[src/rtl/memory_port_arbiter_if.sv]
`default_nettype none
// ============================================================================
//  Module   : memory_port_arbiter_if
//  Purpose  : Bundles the two-requester command/response bus and the
//             MemoryManager CPU-side port used by memory_port_arbiter.
//  Ports    : (interface signals, port 1 in the upper half of packed fields)
//    cmdValid/cmdReady/cmdWrite [2]  command handshake per port
//    cmdX [18], cmdY [16], cmdWData [16]  command payload per port
//    rspDone [2], rspError, rspRData [8]  one-cycle response
//    memoryXCoord/YCoord/WriteData, memoryRead/WriteRequest  to MemoryManager
//    memoryReadData, memoryRead/WriteComplete  from MemoryManager
//    busy                             arbiter not idle
//  Modports : slave = arbiter side, master = requesters + MemoryManager side
//  Revision : 1.0  initial release
// ============================================================================
interface memory_port_arbiter_if;
  logic [1:0]  cmdValid;
  logic [1:0]  cmdReady;
  logic [1:0]  cmdWrite;
  logic [17:0] cmdX;
  logic [15:0] cmdY;
  logic [15:0] cmdWData;
  logic [1:0]  rspDone;
  logic        rspError;
  logic [7:0]  rspRData;
  logic [8:0]  memoryXCoord;
  logic [7:0]  memoryYCoord;
  logic [7:0]  memoryWriteData;
  logic        memoryReadRequest;
  logic        memoryWriteRequest;
  logic [7:0]  memoryReadData;
  logic        memoryReadComplete;
  logic        memoryWriteComplete;
  logic        busy;

  modport slave (
    input  cmdValid, cmdWrite, cmdX, cmdY, cmdWData,
    input  memoryReadData, memoryReadComplete, memoryWriteComplete,
    output cmdReady, rspDone, rspError, rspRData,
    output memoryXCoord, memoryYCoord, memoryWriteData,
    output memoryReadRequest, memoryWriteRequest, busy
  );

  modport master (
    output cmdValid, cmdWrite, cmdX, cmdY, cmdWData,
    output memoryReadData, memoryReadComplete, memoryWriteComplete,
    input  cmdReady, rspDone, rspError, rspRData,
    input  memoryXCoord, memoryYCoord, memoryWriteData,
    input  memoryReadRequest, memoryWriteRequest, busy
  );
endinterface
`default_nettype wire

[src/rtl/memory_port_arbiter.sv]
`default_nettype none
// ============================================================================
//  Module   : memory_port_arbiter
//  Purpose  : Shares the MemoryManager CPU-side port between port 0 (host
//             bus) and port 1 (fill/blit engine). One command slot per port,
//             round-robin selection on ties, coordinate range check,
//             timeout on stalled accesses, one-cycle response per command.
//  Ports    :
//    clock  in   system clock, rising edge
//    reset  in   asynchronous, active-low
//    bus    slave modport of memory_port_arbiter_if (command, response and
//           MemoryManager signals)
//  Revision : 1.0  initial release
// ============================================================================
module memory_port_arbiter #(
  parameter int SCREEN_WIDTH   = 320,
  parameter int SCREEN_HEIGHT  = 240,
  parameter int TIMEOUT_CYCLES = 15
) (
  input  logic                         clock,
  input  logic                         reset,
  memory_port_arbiter_if.slave         bus
);

  localparam logic [8:0] c_x_limit = SCREEN_WIDTH[8:0];
  localparam logic [7:0] c_y_limit = SCREEN_HEIGHT[7:0];
  localparam logic [3:0] c_timeout = TIMEOUT_CYCLES[3:0];

  typedef enum logic [1:0] {
    IDLE     = 2'd0,
    ISSUE_RD = 2'd1,
    ISSUE_WR = 2'd2,
    RESPOND  = 2'd3
  } state_t;

  state_t          state_q, state_d;

  // Command slots
  logic [1:0]      slot_full_q, slot_full_d;
  logic [1:0]      slot_write_q, slot_write_d;
  logic [1:0][8:0] slot_x_q, slot_x_d;
  logic [1:0][7:0] slot_y_q, slot_y_d;
  logic [1:0][7:0] slot_wdata_q, slot_wdata_d;

  // Arbitration / response state
  logic            owner_q, owner_d;
  logic            last_grant_q, last_grant_d;
  logic            err_q, err_d;
  logic [7:0]      rdata_q, rdata_d;

  // MemoryManager drive
  logic            rd_req_q, rd_req_d;
  logic            wr_req_q, wr_req_d;
  logic [8:0]      mem_x_q, mem_x_d;
  logic [7:0]      mem_y_q, mem_y_d;
  logic [7:0]      mem_wdata_q, mem_wdata_d;
  logic [3:0]      tmo_cnt_q, tmo_cnt_d;

  logic [1:0]      w_accept;
  logic            w_winner;
  logic            w_in_range;
  logic [3:0]      w_tmo_next;
  logic            w_timeout;

  assign w_accept   = bus.cmdValid & ~slot_full_q;
  // With exactly one slot full, slot_full_q[1] names it; on a tie the
  // port that did not win the previous tie goes first.
  assign w_winner   = (&slot_full_q) ? ~last_grant_q : slot_full_q[1];
  assign w_in_range = (slot_x_q[w_winner] < c_x_limit) &&
                      (slot_y_q[w_winner] < c_y_limit);
  assign w_tmo_next = tmo_cnt_q + 4'd1;
  assign w_timeout  = (w_tmo_next == c_timeout);

  // Slot capture and release
  always_comb begin
    slot_full_d  = slot_full_q | w_accept;
    slot_write_d = slot_write_q;
    slot_x_d     = slot_x_q;
    slot_y_d     = slot_y_q;
    slot_wdata_d = slot_wdata_q;
    for (int i = 0; i < 2; i++) begin
      if (w_accept[i]) begin
        slot_write_d[i] = bus.cmdWrite[i];
        slot_x_d[i]     = bus.cmdX[i*9 +: 9];
        slot_y_d[i]     = bus.cmdY[i*8 +: 8];
        slot_wdata_d[i] = bus.cmdWData[i*8 +: 8];
      end
    end
    // The owner's slot cannot be accepting in the same cycle (it is full),
    // so clearing here never races with a capture.
    if (state_q == RESPOND) begin
      slot_full_d[owner_q] = 1'b0;
    end
  end

  // FSM next-state and datapath
  always_comb begin
    state_d      = state_q;
    owner_d      = owner_q;
    last_grant_d = last_grant_q;
    err_d        = err_q;
    rdata_d      = rdata_q;
    rd_req_d     = rd_req_q;
    wr_req_d     = wr_req_q;
    mem_x_d      = mem_x_q;
    mem_y_d      = mem_y_q;
    mem_wdata_d  = mem_wdata_q;
    tmo_cnt_d    = tmo_cnt_q;

    case (state_q)
      IDLE: begin
        if (|slot_full_q) begin
          owner_d = w_winner;
          if (&slot_full_q) begin
            last_grant_d = w_winner;
          end
          if (!w_in_range) begin
            err_d   = 1'b1;
            rdata_d = 8'h00;
            state_d = RESPOND;
          end else begin
            err_d       = 1'b0;
            mem_x_d     = slot_x_q[w_winner];
            mem_y_d     = slot_y_q[w_winner];
            mem_wdata_d = slot_wdata_q[w_winner];
            tmo_cnt_d   = 4'd0;
            if (slot_write_q[w_winner]) begin
              wr_req_d = 1'b1;
              state_d  = ISSUE_WR;
            end else begin
              rd_req_d = 1'b1;
              state_d  = ISSUE_RD;
            end
          end
        end
      end

      ISSUE_RD: begin
        // The request must fall on the same edge the completion is sampled,
        // otherwise the MemoryManager would see a second access.
        if (bus.memoryReadComplete) begin
          rdata_d  = bus.memoryReadData;
          rd_req_d = 1'b0;
          err_d    = 1'b0;
          state_d  = RESPOND;
        end else if (w_timeout) begin
          rdata_d  = 8'h00;
          rd_req_d = 1'b0;
          err_d    = 1'b1;
          state_d  = RESPOND;
        end else begin
          tmo_cnt_d = w_tmo_next;
        end
      end

      ISSUE_WR: begin
        if (bus.memoryWriteComplete) begin
          wr_req_d = 1'b0;
          err_d    = 1'b0;
          state_d  = RESPOND;
        end else if (w_timeout) begin
          rdata_d  = 8'h00;
          wr_req_d = 1'b0;
          err_d    = 1'b1;
          state_d  = RESPOND;
        end else begin
          tmo_cnt_d = w_tmo_next;
        end
      end

      RESPOND: begin
        state_d = IDLE;
      end

      default: begin
        state_d = IDLE;
      end
    endcase
  end

  always_ff @(posedge clock or negedge reset) begin
    if (!reset) begin
      state_q      <= IDLE;
      slot_full_q  <= 2'b00;
      slot_write_q <= 2'b00;
      slot_x_q     <= '0;
      slot_y_q     <= '0;
      slot_wdata_q <= '0;
      owner_q      <= 1'b0;
      last_grant_q <= 1'b1;
      err_q        <= 1'b0;
      rdata_q      <= 8'h00;
      rd_req_q     <= 1'b0;
      wr_req_q     <= 1'b0;
      mem_x_q      <= 9'd0;
      mem_y_q      <= 8'd0;
      mem_wdata_q  <= 8'h00;
      tmo_cnt_q    <= 4'd0;
    end else begin
      state_q      <= state_d;
      slot_full_q  <= slot_full_d;
      slot_write_q <= slot_write_d;
      slot_x_q     <= slot_x_d;
      slot_y_q     <= slot_y_d;
      slot_wdata_q <= slot_wdata_d;
      owner_q      <= owner_d;
      last_grant_q <= last_grant_d;
      err_q        <= err_d;
      rdata_q      <= rdata_d;
      rd_req_q     <= rd_req_d;
      wr_req_q     <= wr_req_d;
      mem_x_q      <= mem_x_d;
      mem_y_q      <= mem_y_d;
      mem_wdata_q  <= mem_wdata_d;
      tmo_cnt_q    <= tmo_cnt_d;
    end
  end

  assign bus.cmdReady           = ~slot_full_q;
  assign bus.rspDone            = (state_q == RESPOND) ? (owner_q ? 2'b10 : 2'b01) : 2'b00;
  assign bus.rspError           = (state_q == RESPOND) && err_q;
  assign bus.rspRData           = rdata_q;
  assign bus.memoryXCoord       = mem_x_q;
  assign bus.memoryYCoord       = mem_y_q;
  assign bus.memoryWriteData    = mem_wdata_q;
  assign bus.memoryReadRequest  = rd_req_q;
  assign bus.memoryWriteRequest = wr_req_q;
  assign bus.busy               = (state_q != IDLE);

endmodule
`default_nettype wire

[src/flat_wrapper.sv]
// flat-port wrapper written by rule: the top's interface ports become plain ports
module memory_port_arbiter_flat 
#(
  parameter int SCREEN_WIDTH   = 320,
  parameter int SCREEN_HEIGHT  = 240,
  parameter int TIMEOUT_CYCLES = 15
)
  (clock, reset, bus_cmdValid, bus_cmdWrite, bus_cmdX, bus_cmdY, bus_cmdWData, bus_memoryReadData, bus_memoryReadComplete, bus_memoryWriteComplete, bus_cmdReady, bus_rspDone, bus_rspError, bus_rspRData, bus_memoryXCoord, bus_memoryYCoord, bus_memoryWriteData, bus_memoryReadRequest, bus_memoryWriteRequest, bus_busy);
  memory_port_arbiter_if bus_i ();
  input  logic clock;
  input  logic reset;
  input wire logic [$bits(bus_i.cmdValid)-1:0] bus_cmdValid;
  input wire logic [$bits(bus_i.cmdWrite)-1:0] bus_cmdWrite;
  input wire logic [$bits(bus_i.cmdX)-1:0] bus_cmdX;
  input wire logic [$bits(bus_i.cmdY)-1:0] bus_cmdY;
  input wire logic [$bits(bus_i.cmdWData)-1:0] bus_cmdWData;
  input wire logic [$bits(bus_i.memoryReadData)-1:0] bus_memoryReadData;
  input wire logic [$bits(bus_i.memoryReadComplete)-1:0] bus_memoryReadComplete;
  input wire logic [$bits(bus_i.memoryWriteComplete)-1:0] bus_memoryWriteComplete;
  output wire logic [$bits(bus_i.cmdReady)-1:0] bus_cmdReady;
  output wire logic [$bits(bus_i.rspDone)-1:0] bus_rspDone;
  output wire logic [$bits(bus_i.rspError)-1:0] bus_rspError;
  output wire logic [$bits(bus_i.rspRData)-1:0] bus_rspRData;
  output wire logic [$bits(bus_i.memoryXCoord)-1:0] bus_memoryXCoord;
  output wire logic [$bits(bus_i.memoryYCoord)-1:0] bus_memoryYCoord;
  output wire logic [$bits(bus_i.memoryWriteData)-1:0] bus_memoryWriteData;
  output wire logic [$bits(bus_i.memoryReadRequest)-1:0] bus_memoryReadRequest;
  output wire logic [$bits(bus_i.memoryWriteRequest)-1:0] bus_memoryWriteRequest;
  output wire logic [$bits(bus_i.busy)-1:0] bus_busy;
  assign bus_i.cmdValid = bus_cmdValid;
  assign bus_i.cmdWrite = bus_cmdWrite;
  assign bus_i.cmdX = bus_cmdX;
  assign bus_i.cmdY = bus_cmdY;
  assign bus_i.cmdWData = bus_cmdWData;
  assign bus_i.memoryReadData = bus_memoryReadData;
  assign bus_i.memoryReadComplete = bus_memoryReadComplete;
  assign bus_i.memoryWriteComplete = bus_memoryWriteComplete;
  assign bus_cmdReady = bus_i.cmdReady;
  assign bus_rspDone = bus_i.rspDone;
  assign bus_rspError = bus_i.rspError;
  assign bus_rspRData = bus_i.rspRData;
  assign bus_memoryXCoord = bus_i.memoryXCoord;
  assign bus_memoryYCoord = bus_i.memoryYCoord;
  assign bus_memoryWriteData = bus_i.memoryWriteData;
  assign bus_memoryReadRequest = bus_i.memoryReadRequest;
  assign bus_memoryWriteRequest = bus_i.memoryWriteRequest;
  assign bus_busy = bus_i.busy;
  memory_port_arbiter #(.SCREEN_WIDTH(SCREEN_WIDTH), .SCREEN_HEIGHT(SCREEN_HEIGHT), .TIMEOUT_CYCLES(TIMEOUT_CYCLES)) u_core (.clock(clock), .reset(reset), .bus(bus_i));
endmodule
[config.mk]
export PLATFORM = asap7
export DESIGN_NAME = memory_port_arbiter_flat
export DESIGN_NICKNAME = d
export VERILOG_FILES = /design/src/rtl/memory_port_arbiter_if.sv /design/src/rtl/memory_port_arbiter.sv /design/src/flat_wrapper.sv
export SDC_FILE = /design/constraint.sdc
export NUM_CORES = 1
export LEC_CHECK = 0
export ABC_AREA = 1
export BUFFER_PORTS_ARGS = -buffer_cell BUFx2_ASAP7_75t_R
export CAP_MARGIN = 20
export CELL_PAD_IN_SITES_DETAIL_PLACEMENT = 2
export CELL_PAD_IN_SITES_GLOBAL_PLACEMENT = 2
export CORE_MARGIN = 2
export CORE_UTILIZATION = 25
export CORNER = WC
export DETAILED_ROUTE_END_ITERATION = 10
export GPL_ROUTABILITY_DRIVEN = 0
export PLACE_DENSITY = 0.56
export SLEW_MARGIN = 25
export SYNTH_ARGS = -nofsm -noshare
export SYNTH_HDL_FRONTEND = slang
export SYNTH_SLANG_ARGS = --single-unit
[constraint.sdc]
# times in ps, capacitances in fF
create_clock -name clock -period 630 [get_ports clock]
set_input_delay 0 -clock clock [delete_from_list [all_inputs] [get_ports clock]]
set_output_delay 0 -clock clock [all_outputs]
set_load 3 [all_outputs]
==> results of run 1 <==
-- placed cells by master (no fill, tap or decap), types with 8 or more instances in the layout --
cell type	Yosys	final
TIEHIx1	1	98
NOR2x1	65	65
BUFx4	0	10
AO32x1	8	8
BUFx2	20	332
AND3x1	36	36
AOI21x1	17	17
AO21x1	74	74
INVx1	87	87
OAI21x1	55	55
DFFASRHQNx1	98	98
NAND2x1	46	46
-- tightest hold or removal path: stages --
cell and delay, ps:
BUFx2 23, BUFx2 27, BUFx2 26, AO32x1 30, NOR2x1 18, NOR2x1 14
-- flip-flops by register name, summed over array words and instances (netlist names) --
name                           count
u_core.bus.memoryReadRequest       1
u_core.bus.memoryWriteData         8
u_core.bus.memoryWriteRequest      1
u_core.bus.memoryXCoord            9
u_core.bus.memoryYCoord            8
u_core.bus.rspRData                8
u_core.err_q                       1
u_core.last_grant_q                1
u_core.owner_q                     1
u_core.slot_full_q                 2
u_core.slot_wdata_q               16
u_core.slot_write_q                2
u_core.slot_x_q                   18
u_core.slot_y_q                   16
u_core.state_q                     2
u_core.tmo_cnt_q                   4
-- per-layer routing --
metal  vias to the layer above  track usage [%]
M3                         201             12.3
M2                        3477             11.6
M7                           -                0
M5                           0             2.07
M4                          72             1.94
M1                        2477                -
M6                           0                0
-- cell usage after synthesis --
library cell | n | area share, %
AOI22x1 | 2 | 0.39
OR4x1 | 1 | 0.14
AO32x1 | 8 | 1.2
NOR2x1 | 65 | 7.5
BUFx6f | 4 | 0.77
NAND2x2 | 3 | 0.58
AND2x2 | 6 | 0.70
BUFx3 | 5 | 0.58
OAI21x1 | 55 | 8.5
AOI21x1 | 17 | 2.6
OR3x1 | 3 | 0.35
DFFASRHQNx1 | 98 | 49
AO21x1 | 74 | 8.6
AND3x1 | 36 | 4.2
NOR2x2 | 2 | 0.39
INVx2 | 5 | 0.39
AO22x1 | 1 | 0.17
TIEHIx1 | 1 | 0.058
BUFx2 | 20 | 1.9
AO21x2 | 1 | 0.14
NAND3x1 | 3 | 0.64
INVx1 | 87 | 5.1
XOR2x2 | 1 | 0.21
NAND2x1 | 46 | 5.3
OA211x2 | 1 | 0.15
-- report_power, final --
group	internal [mW]	total [mW]	leakage, nW	switching, mW
clock network	0.0267	0.0836	28.3	0.0568
logic	0.232	0.556	796	0.323
registers	0.239	0.286	224	0.0466
total	0.498	0.925	1050	0.427
-- stage by stage --
stage          std cells  cell area [um2]  hold slack, ps  total power, mW
2_1_floorplan        642             79.6           -42.8            0.713
3_3_place_gp         855             89.4            36.6            0.790
3_5_place_dp         857             90.0            24.6            0.797
4_1_cts             1049              104           -52.0            0.927
5_1_grt             1094              108            5.45            0.974
6_report            1094              108            9.17            0.925
-- logic make-up after synthesis --
family | count (synthesis) | share of synthesized area [%]
AND/OR/NAND/NOR | 165 | 19.9
AO/OA/AOI/OAI | 159 | 21.8
buffers and inverters | 121 | 8.73
flip-flops | 98 | 49.3
XOR/XNOR | 1 | 0.213
other | 1 | 0.0581
-- worst max-delay path by stage --
stage,cells past startpoint,startpoint,endpoint
finish,10,u_core.slot_full_q[0],u_core.bus.memoryXCoord[6]
CTS,10,u_core.slot_full_q[0],u_core.bus.memoryXCoord[5]
global route,10,u_core.slot_full_q[0],u_core.bus.memoryXCoord[7]
global placement,11,u_core.slot_full_q[1],u_core.bus.memoryXCoord[3]
floorplan,11,u_core.slot_full_q[1],u_core.bus.memoryWriteData[0]
detailed placement,10,u_core.slot_full_q[0],u_core.bus.memoryXCoord[5]
-- layout make-up --
cell class / count / share of cell area, %
flip-flops and latches: 98 / 34.5
multi-input cells: 325 / 29.3
repair buffers: 339 / 23.5
tie cells: 98 / 3.98
inverters: 92 / 3.80
well taps: 126 / 3.41
clock buffers: 9 / 0.852
clock inverters: 7 / 0.703
-- repair_timing --
item	CTS	global route
endpoints found under the hold margin	145	35
hold buffers	176	45
setup buffers	0	0
==> impl_metrics.tcl, run 1 <==
set metrics [dict create \
    status "finished clean" \
    start_util_pct 25.6 \
    min_to "u_core.bus.rspRData[7]" \
    die_width_um 21.4 \
    worstSkewPairLatency_ps 100 \
    max_stage_delay_ps 123 \
    n_antenna_cell 0 \
    hold_viol_final 0 \
    dp_hpwl_um 1570 \
    clock_path_buffers 2 \
    ff2ff_setup_slack_ps 37 \
    highest_layer "M5" \
    place_ws_ps 49.7 \
    seqCellArea_um2 37.1 \
    period_needed_ps 593 \
    antenna_left 0 \
    leakage_nw 1050 \
    crit_path_cell_trace "OAI21x1 > BUFx2 > NAND2x1 > OAI21x1 > NAND2x1 > OAI21x1 > NOR2x1 > BUFx6f > NAND2x1 > OAI21x1" \
    hold_path_class "in2reg" \
    syn2layout_area_growth_pct 43.1 \
    dr.first_iter.drc_count 132 \
    grt_pass1_vias 6459 \
    max_cap_violations 0 \
    path_max_fanout 50 \
    ys_seq_elements 98 \
    drt_pass1_iterations 4 \
    gr-total-overflow 0 \
    cts_tree "built" \
    grt_util_all_layers_pct 5.76 \
    clkTransAtPathRegs_ps 50 \
    critPathCaptureType "register" \
    die_h_um 21.4 \
    seq_area_frac_synth_pct 49.3 \
    power.density_nw_per_um2 8590 \
    crit_family "simple AND/OR/NAND/NOR gates" \
    vias_per_cell 5.69 \
    grt_pass1_wl_um 3340 \
    via_count 6227 \
    setup_total_negative_slack_ps 0 \
    rows 63 \
    coreArea_um2 294 \
    cp_slowest_cell "DFFASRHQNx1" \
    post_drt_wl_per_cell_um 2.04 \
    critPathBufInv 2 \
    finalCritPeriodShare_pct 94.2 \
    crit_arrival_ps 659 \
    crit_top_cell "OAI21x1" \
    routed_wl_um 2230 \
    synth.avg_cell_area_um2 0.138 \
    m3_wirelength_um 1150 \
    grt_max_degree 51 \
    htreeDepth 3 \
    pin_count 107 \
    r2r_end "u_core.bus.memoryXCoord[6]" \
    fillCellCount 1851 \
    multiInputGateArea_um2 31.6 \
    rsz0062_at_grt "no" \
    setup_viol 0 \
    postLayoutSetupSlackWorst_ps 36.5 \
    worst_slew_pin_slew_ps 211 \
    synth_area_um2 75.3 \
    synthDistinctLibCells 25 \
    reg2regPathDepth 10 \
    postCtsResizedCells 0 \
    r2r-start "u_core.slot_full_q[0]" \
    wl_m2_um 851 \
    numCtsBuffers 9 \
    max_freq_ghz 1.69 \
    critPathLaunchType "register" \
    fin_skew_ps 8.04 \
    crit_type "reg2reg" \
    port_buffers 106 \
    finish.utilization_pct 36.7 \
    cts_root_buf "BUFx4" \
    die_area_um2 456 \
    slew_violations 0 \
    dr_wl_m4_um 137 \
    netlist_instances 545 \
    nNetsFinal 1029 \
    clock-sinks 98 \
    drc 0 \
    hp-start "bus_memoryReadData[7]" \
    synth_warnings 1 \
    relSlewSlack_pct 34.2 \
    drive_above_1_share_pct 38.6 \
    peakVddDrop_v 0.00196 \
    required_ps 695 \
    whs_path_depth 6 \
]
(Power assumes the default switching activity.)
==> run 2: changes to the inputs <==
- PLACE_DENSITY: 0.56 -> not set
- PLACE_DENSITY_LB_ADDON: not set -> 0.1
==> impl_metrics.tcl, run 2 (synthesis results as in run 1) <==
set metrics [dict create \
    rsz0062_at_grt "no" \
    worst_slew_pin_slew_ps 211 \
    fin_skew_ps 8.25 \
    final_cell_mix "BUFx2 (321), DFFASRHQNx1 (98), TIEHIx1 (98), INVx1 (87), AO21x1 (74)" \
    drc 0 \
    worstSkewPairLatency_ps 99 \
    crit_type "reg2reg" \
    drive_above_1_share_pct 37.9 \
    seqCellArea_um2 37.1 \
    grt_max_degree 57 \
    final-instance-count-excl-fill 1082 \
    max_freq_ghz 1.70 \
    n_antenna_cell 0 \
    clock_path_buffers 2 \
    dr.first_iter.drc_count 120 \
    pin_count 107 \
    htreeDepth 3 \
    numCtsBuffers 9 \
    critPathCaptureType "register" \
    fillCellCount 1892 \
    coreArea_um2 294 \
    dpl.cell_count 855 \
    gr-total-overflow 0 \
    cts_root_buf "BUFx4" \
    multiInputGateArea_um2 31.6 \
    grt_util_all_layers_pct 5.79 \
    crit_arrival_ps 651 \
    slew_violations 0 \
    status "finished clean" \
    critPathLaunchType "register" \
    clock-sinks 98 \
    clkTransAtPathRegs_ps 47 \
    ff2ff_setup_slack_ps 43 \
    die_h_um 21.4 \
    die_width_um 21.4 \
    via_count 6225 \
    top_regs "u_core.slot_x_q x18, u_core.slot_wdata_q x16, u_core.slot_y_q x16" \
    regMostFlops "u_core.slot_x_q" \
    setup_viol 0 \
    leakage_nw 1030 \
    vias_per_cell 5.75 \
    rows 63 \
    grt_pass1_vias 6298 \
    hold_path_class "in2reg" \
    drt_pass1_iterations 2 \
    final_common_cell "BUFx2" \
    period_needed_ps 587 \
    cts_tree "built" \
    nNetsFinal 1017 \
    peakVddDrop_v 0.00264 \
    post_drt_wl_per_cell_um 2.06 \
    max_cap_violations 0 \
    syn2layout_area_growth_pct 41.5 \
    largest_reg_flops 18 \
    routed_wl_um 2230 \
    antenna_left 0 \
    relSlewSlack_pct 34.1 \
    die_area_um2 456 \
    power.density_nw_per_um2 8580 \
    setup_total_negative_slack_ps 0 \
    path_max_fanout 50 \
    grt_pass1_wl_um 3380 \
    required_ps 693 \
    hold_viol_final 0 \
    port_buffers 106 \
    start_util_pct 25.6 \
    finalCritPeriodShare_pct 93.2 \
    dp_hpwl_um 1530 \
]
-- run 2: cell type report --
| cell class | instances | area share [%] |
|---|---|---|
| clock buffer | 11 | 1.09 |
| clock inverter | 5 | 0.438 |
| inverter | 92 | 3.84 |
| multi-input combinational | 325 | 29.6 |
| sequential | 98 | 34.8 |
| tap | 126 | 3.45 |
| tie | 98 | 4.02 |
| timing repair buffer | 327 | 22.7 |
-- run 2: power by group --
| part | switching (mW) | internal (mW) | leakage (nW) |
|---|---|---|---|
| clock network | 0.0519 | 0.0293 | 26.9 |
| registers | 0.0458 | 0.239 | 224 |
| logic | 0.321 | 0.227 | 775 |
| total | 0.418 | 0.496 | 1030 |
-- run 2: worst paths after layout --
| kind | cells past startpoint | startpoint | end |
|---|---|---|---|
| max | 9 | u_core.last_grant_q | u_core.bus.memoryYCoord[6] |
| min | 5 | bus_cmdX[17] | u_core.slot_x_q[17] |
| max reg2reg | 9 | u_core.last_grant_q | u_core.bus.memoryYCoord[6] |
| min reg2reg | 1 | u_core.bus.memoryWriteData[0] | u_core.bus.memoryWriteData[0] |
| max in group asynchronous | 6 | reset | u_core.tmo_cnt_q[1] |
| min in group asynchronous | 6 | reset | u_core.last_grant_q |
-- run 2: through the flow --
stage | instance area, um2 | hold WS (ps) | worst slack (ps) | util, % | power, mW
floorplan | 79.6 | -42.8 | 122 | - | 0.713
global placement | 89.5 | 36.2 | 61.2 | 30.4 | 0.792
detailed placement | 89.5 | 36.9 | 44.5 | 30.4 | 0.799
CTS | 104 | -46.6 | 36.5 | 35.4 | 0.924
global route | 107 | 0.727 | 6.95 | 36.3 | 0.966
finish | 107 | 5.92 | 42.5 | 36.3 | 0.915
-- run 2: critical path, cell delays in order (launching register included) --
cell and delay [ps]:
DFFASRHQNx1 117, OAI21x1 52, BUFx5 68, OAI21x1 28
OAI21x1 47, OAI21x1 47, NOR2x1 27, BUFx6f 62
NAND2x1 38, OAI21x1 18
-- run 2: what timing repair did --
item,CTS,global route
setup buffers,0,2
hold buffers,177,32
endpoints found under the hold margin,125,29
endpoints found under the setup margin,0,7
-- run 2: layer usage --
| metal | track usage, % | wire, um | vias up |
|---|---|---|---|
| M7 | 0 | 0 | - |
| M6 | 0 | 0 | 0 |
| M5 | 1.50 | 73 | 0 |
| M4 | 2.08 | 139 | 60 |
| M3 | 12.0 | 1120 | 198 |
| M2 | 12.5 | 894 | 3514 |
| M1 | - | - | 2453 |
==> run 3: changes to the inputs <==
- CELL_PAD_IN_SITES_DETAIL_PLACEMENT: 2 -> not set
- CELL_PAD_IN_SITES_GLOBAL_PLACEMENT: 2 -> not set
- PLACE_DENSITY_LB_ADDON: 0.1 -> not set
==> impl_metrics.tcl, run 3 (synthesis results as in run 1) <==
set metrics [dict create \
    vias_per_cell 5.68 \
    cts_root_buf "BUFx4" \
    crit_type "reg2reg" \
    postCtsHoldBufs 177 \
    clock-sinks 98 \
    gr-total-overflow 0 \
    worst_slew_pin_slew_ps 202 \
    dp_hpwl_um 1360 \
    fin_total_pwr_mw 0.919 \
    finalCritPeriodShare_pct 93.6 \
    crit_arrival_ps 655 \
    dr.first_iter.drc_count 104 \
    cts_tree "built" \
    grt_max_degree 55 \
    regMostFlops "u_core.slot_x_q" \
    required_ps 696 \
    status "finished clean" \
    crit_start "u_core.last_grant_q" \
    coreArea_um2 294 \
    final_common_cell "BUFx2" \
    relSlewSlack_pct 36.8 \
    hold_ws_ps 1.08 \
    period_needed_ps 590 \
    clkTransAtPathRegs_ps 46 \
    r2r_end "u_core.bus.memoryWriteData[4]" \
    nNetsFinal 1028 \
    post_drt_wl_per_cell_um 1.76 \
    critPathLaunchType "register" \
    critPathCaptureType "register" \
    max_freq_ghz 1.70 \
    setup_total_negative_slack_ps 0 \
    fin_skew_ps 9.19 \
    antenna_left 0 \
    reg2regPathDepth 9 \
    path_max_fanout 50 \
    numCtsBuffers 9 \
    hold_viol_final 0 \
    drc 0 \
    grt_pass1_wl_um 3000 \
    drive_above_1_share_pct 38.6 \
    n_antenna_cell 0 \
    leakage_nw 1040 \
    ff2ff_setup_slack_ps 40 \
    htreeDepth 3 \
    routed_wl_um 1920 \
    clock_path_buffers 2 \
    top_regs "u_core.slot_x_q x18, u_core.slot_wdata_q x16, u_core.slot_y_q x16" \
    pin_count 107 \
    die_h_um 21.4 \
    dpl.cell_count 852 \
    finish.utilization_pct 36.7 \
    grt_util_all_layers_pct 5.08 \
    grt_pass1_vias 5684 \
    postLayoutSetupSlackWorst_ps 40.5 \
    via_count 6204 \
    postCtsSetupBuffers 0 \
    die_area_um2 456 \
    start_util_pct 25.6 \
    max_cap_violations 0 \
    rows 63 \
    final-instance-count-excl-fill 1093 \
    largest_reg_flops 18 \
    rsz0062_at_grt "no" \
    drt_pass1_iterations 4 \
    worstSetupEndpoint "u_core.bus.memoryWriteData[4]" \
    place_ws_ps 57.7 \
    final_cell_area_um2 108 \
    hold_path_class "in2async" \
    power.density_nw_per_um2 8520 \
    slew_violations 0 \
    worstSkewPairLatency_ps 101 \
    r2r-start "u_core.last_grant_q" \
    port_buffers 106 \
    syn2layout_area_growth_pct 43.2 \
    peakVddDrop_v 0.00303 \
    placed_area_um2 89.2 \
    die_width_um 21.4 \
    setup_viol 0 \
    final_cell_mix "BUFx2 (333), DFFASRHQNx1 (98), TIEHIx1 (98), INVx1 (87), AO21x1 (74)" \
]
run 3: final cells by class:
class | count | area, um2
fill | 1443 | 186
sequential | 98 | 37.1
multi-input combinational | 325 | 31.6
timing repair buffer | 338 | 24.9
tie | 98 | 4.29
inverter | 92 | 4.10
tap | 126 | 3.67
clock inverter | 7 | 1.24
clock buffer | 9 | 0.919
run 3: worst max-delay path: stages, from the launching register on:
cell and delay [ps]:
DFFASRHQNx1 126, OAI21x1 52, BUFx6f 65, OAI21x1 33, OAI21x1 47, OAI21x1 46
NOR2x1 27, BUFx6f 69, NAND2x1 36, OAI21x1 18
run 3: power breakdown:
part           switching, mW  internal (mW)
registers             0.0462          0.239
clock network         0.0575         0.0274
logic                  0.317          0.231
total                  0.421          0.497
run 3: worst min-delay path by stage:
stage | slack, ps | start | to
final | 1 | reset | u_core.slot_wdata_q[14]
after floorplan | -43 | reset | u_core.last_grant_q
after detailed placement | 37 | bus_cmdWData[13] | u_core.slot_wdata_q[13]
after global placement | 36 | bus_cmdWData[13] | u_core.slot_wdata_q[13]
after CTS | -56 | bus_cmdY[14] | u_core.slot_y_q[14]
after global routing | 2 | reset | u_core.owner_q
run 3: per-layer routing:
metal / vias up / wire length (um) / track usage, %
M4: 78 / 154 / 1.83
M6: 0 / 0 / 0
M7: - / 0 / 0
M3: 283 / 919 / 9.85
M2: 3368 / 765 / 11.6
M1: 2475 / - / -
M5: 0 / 80 / 1.50
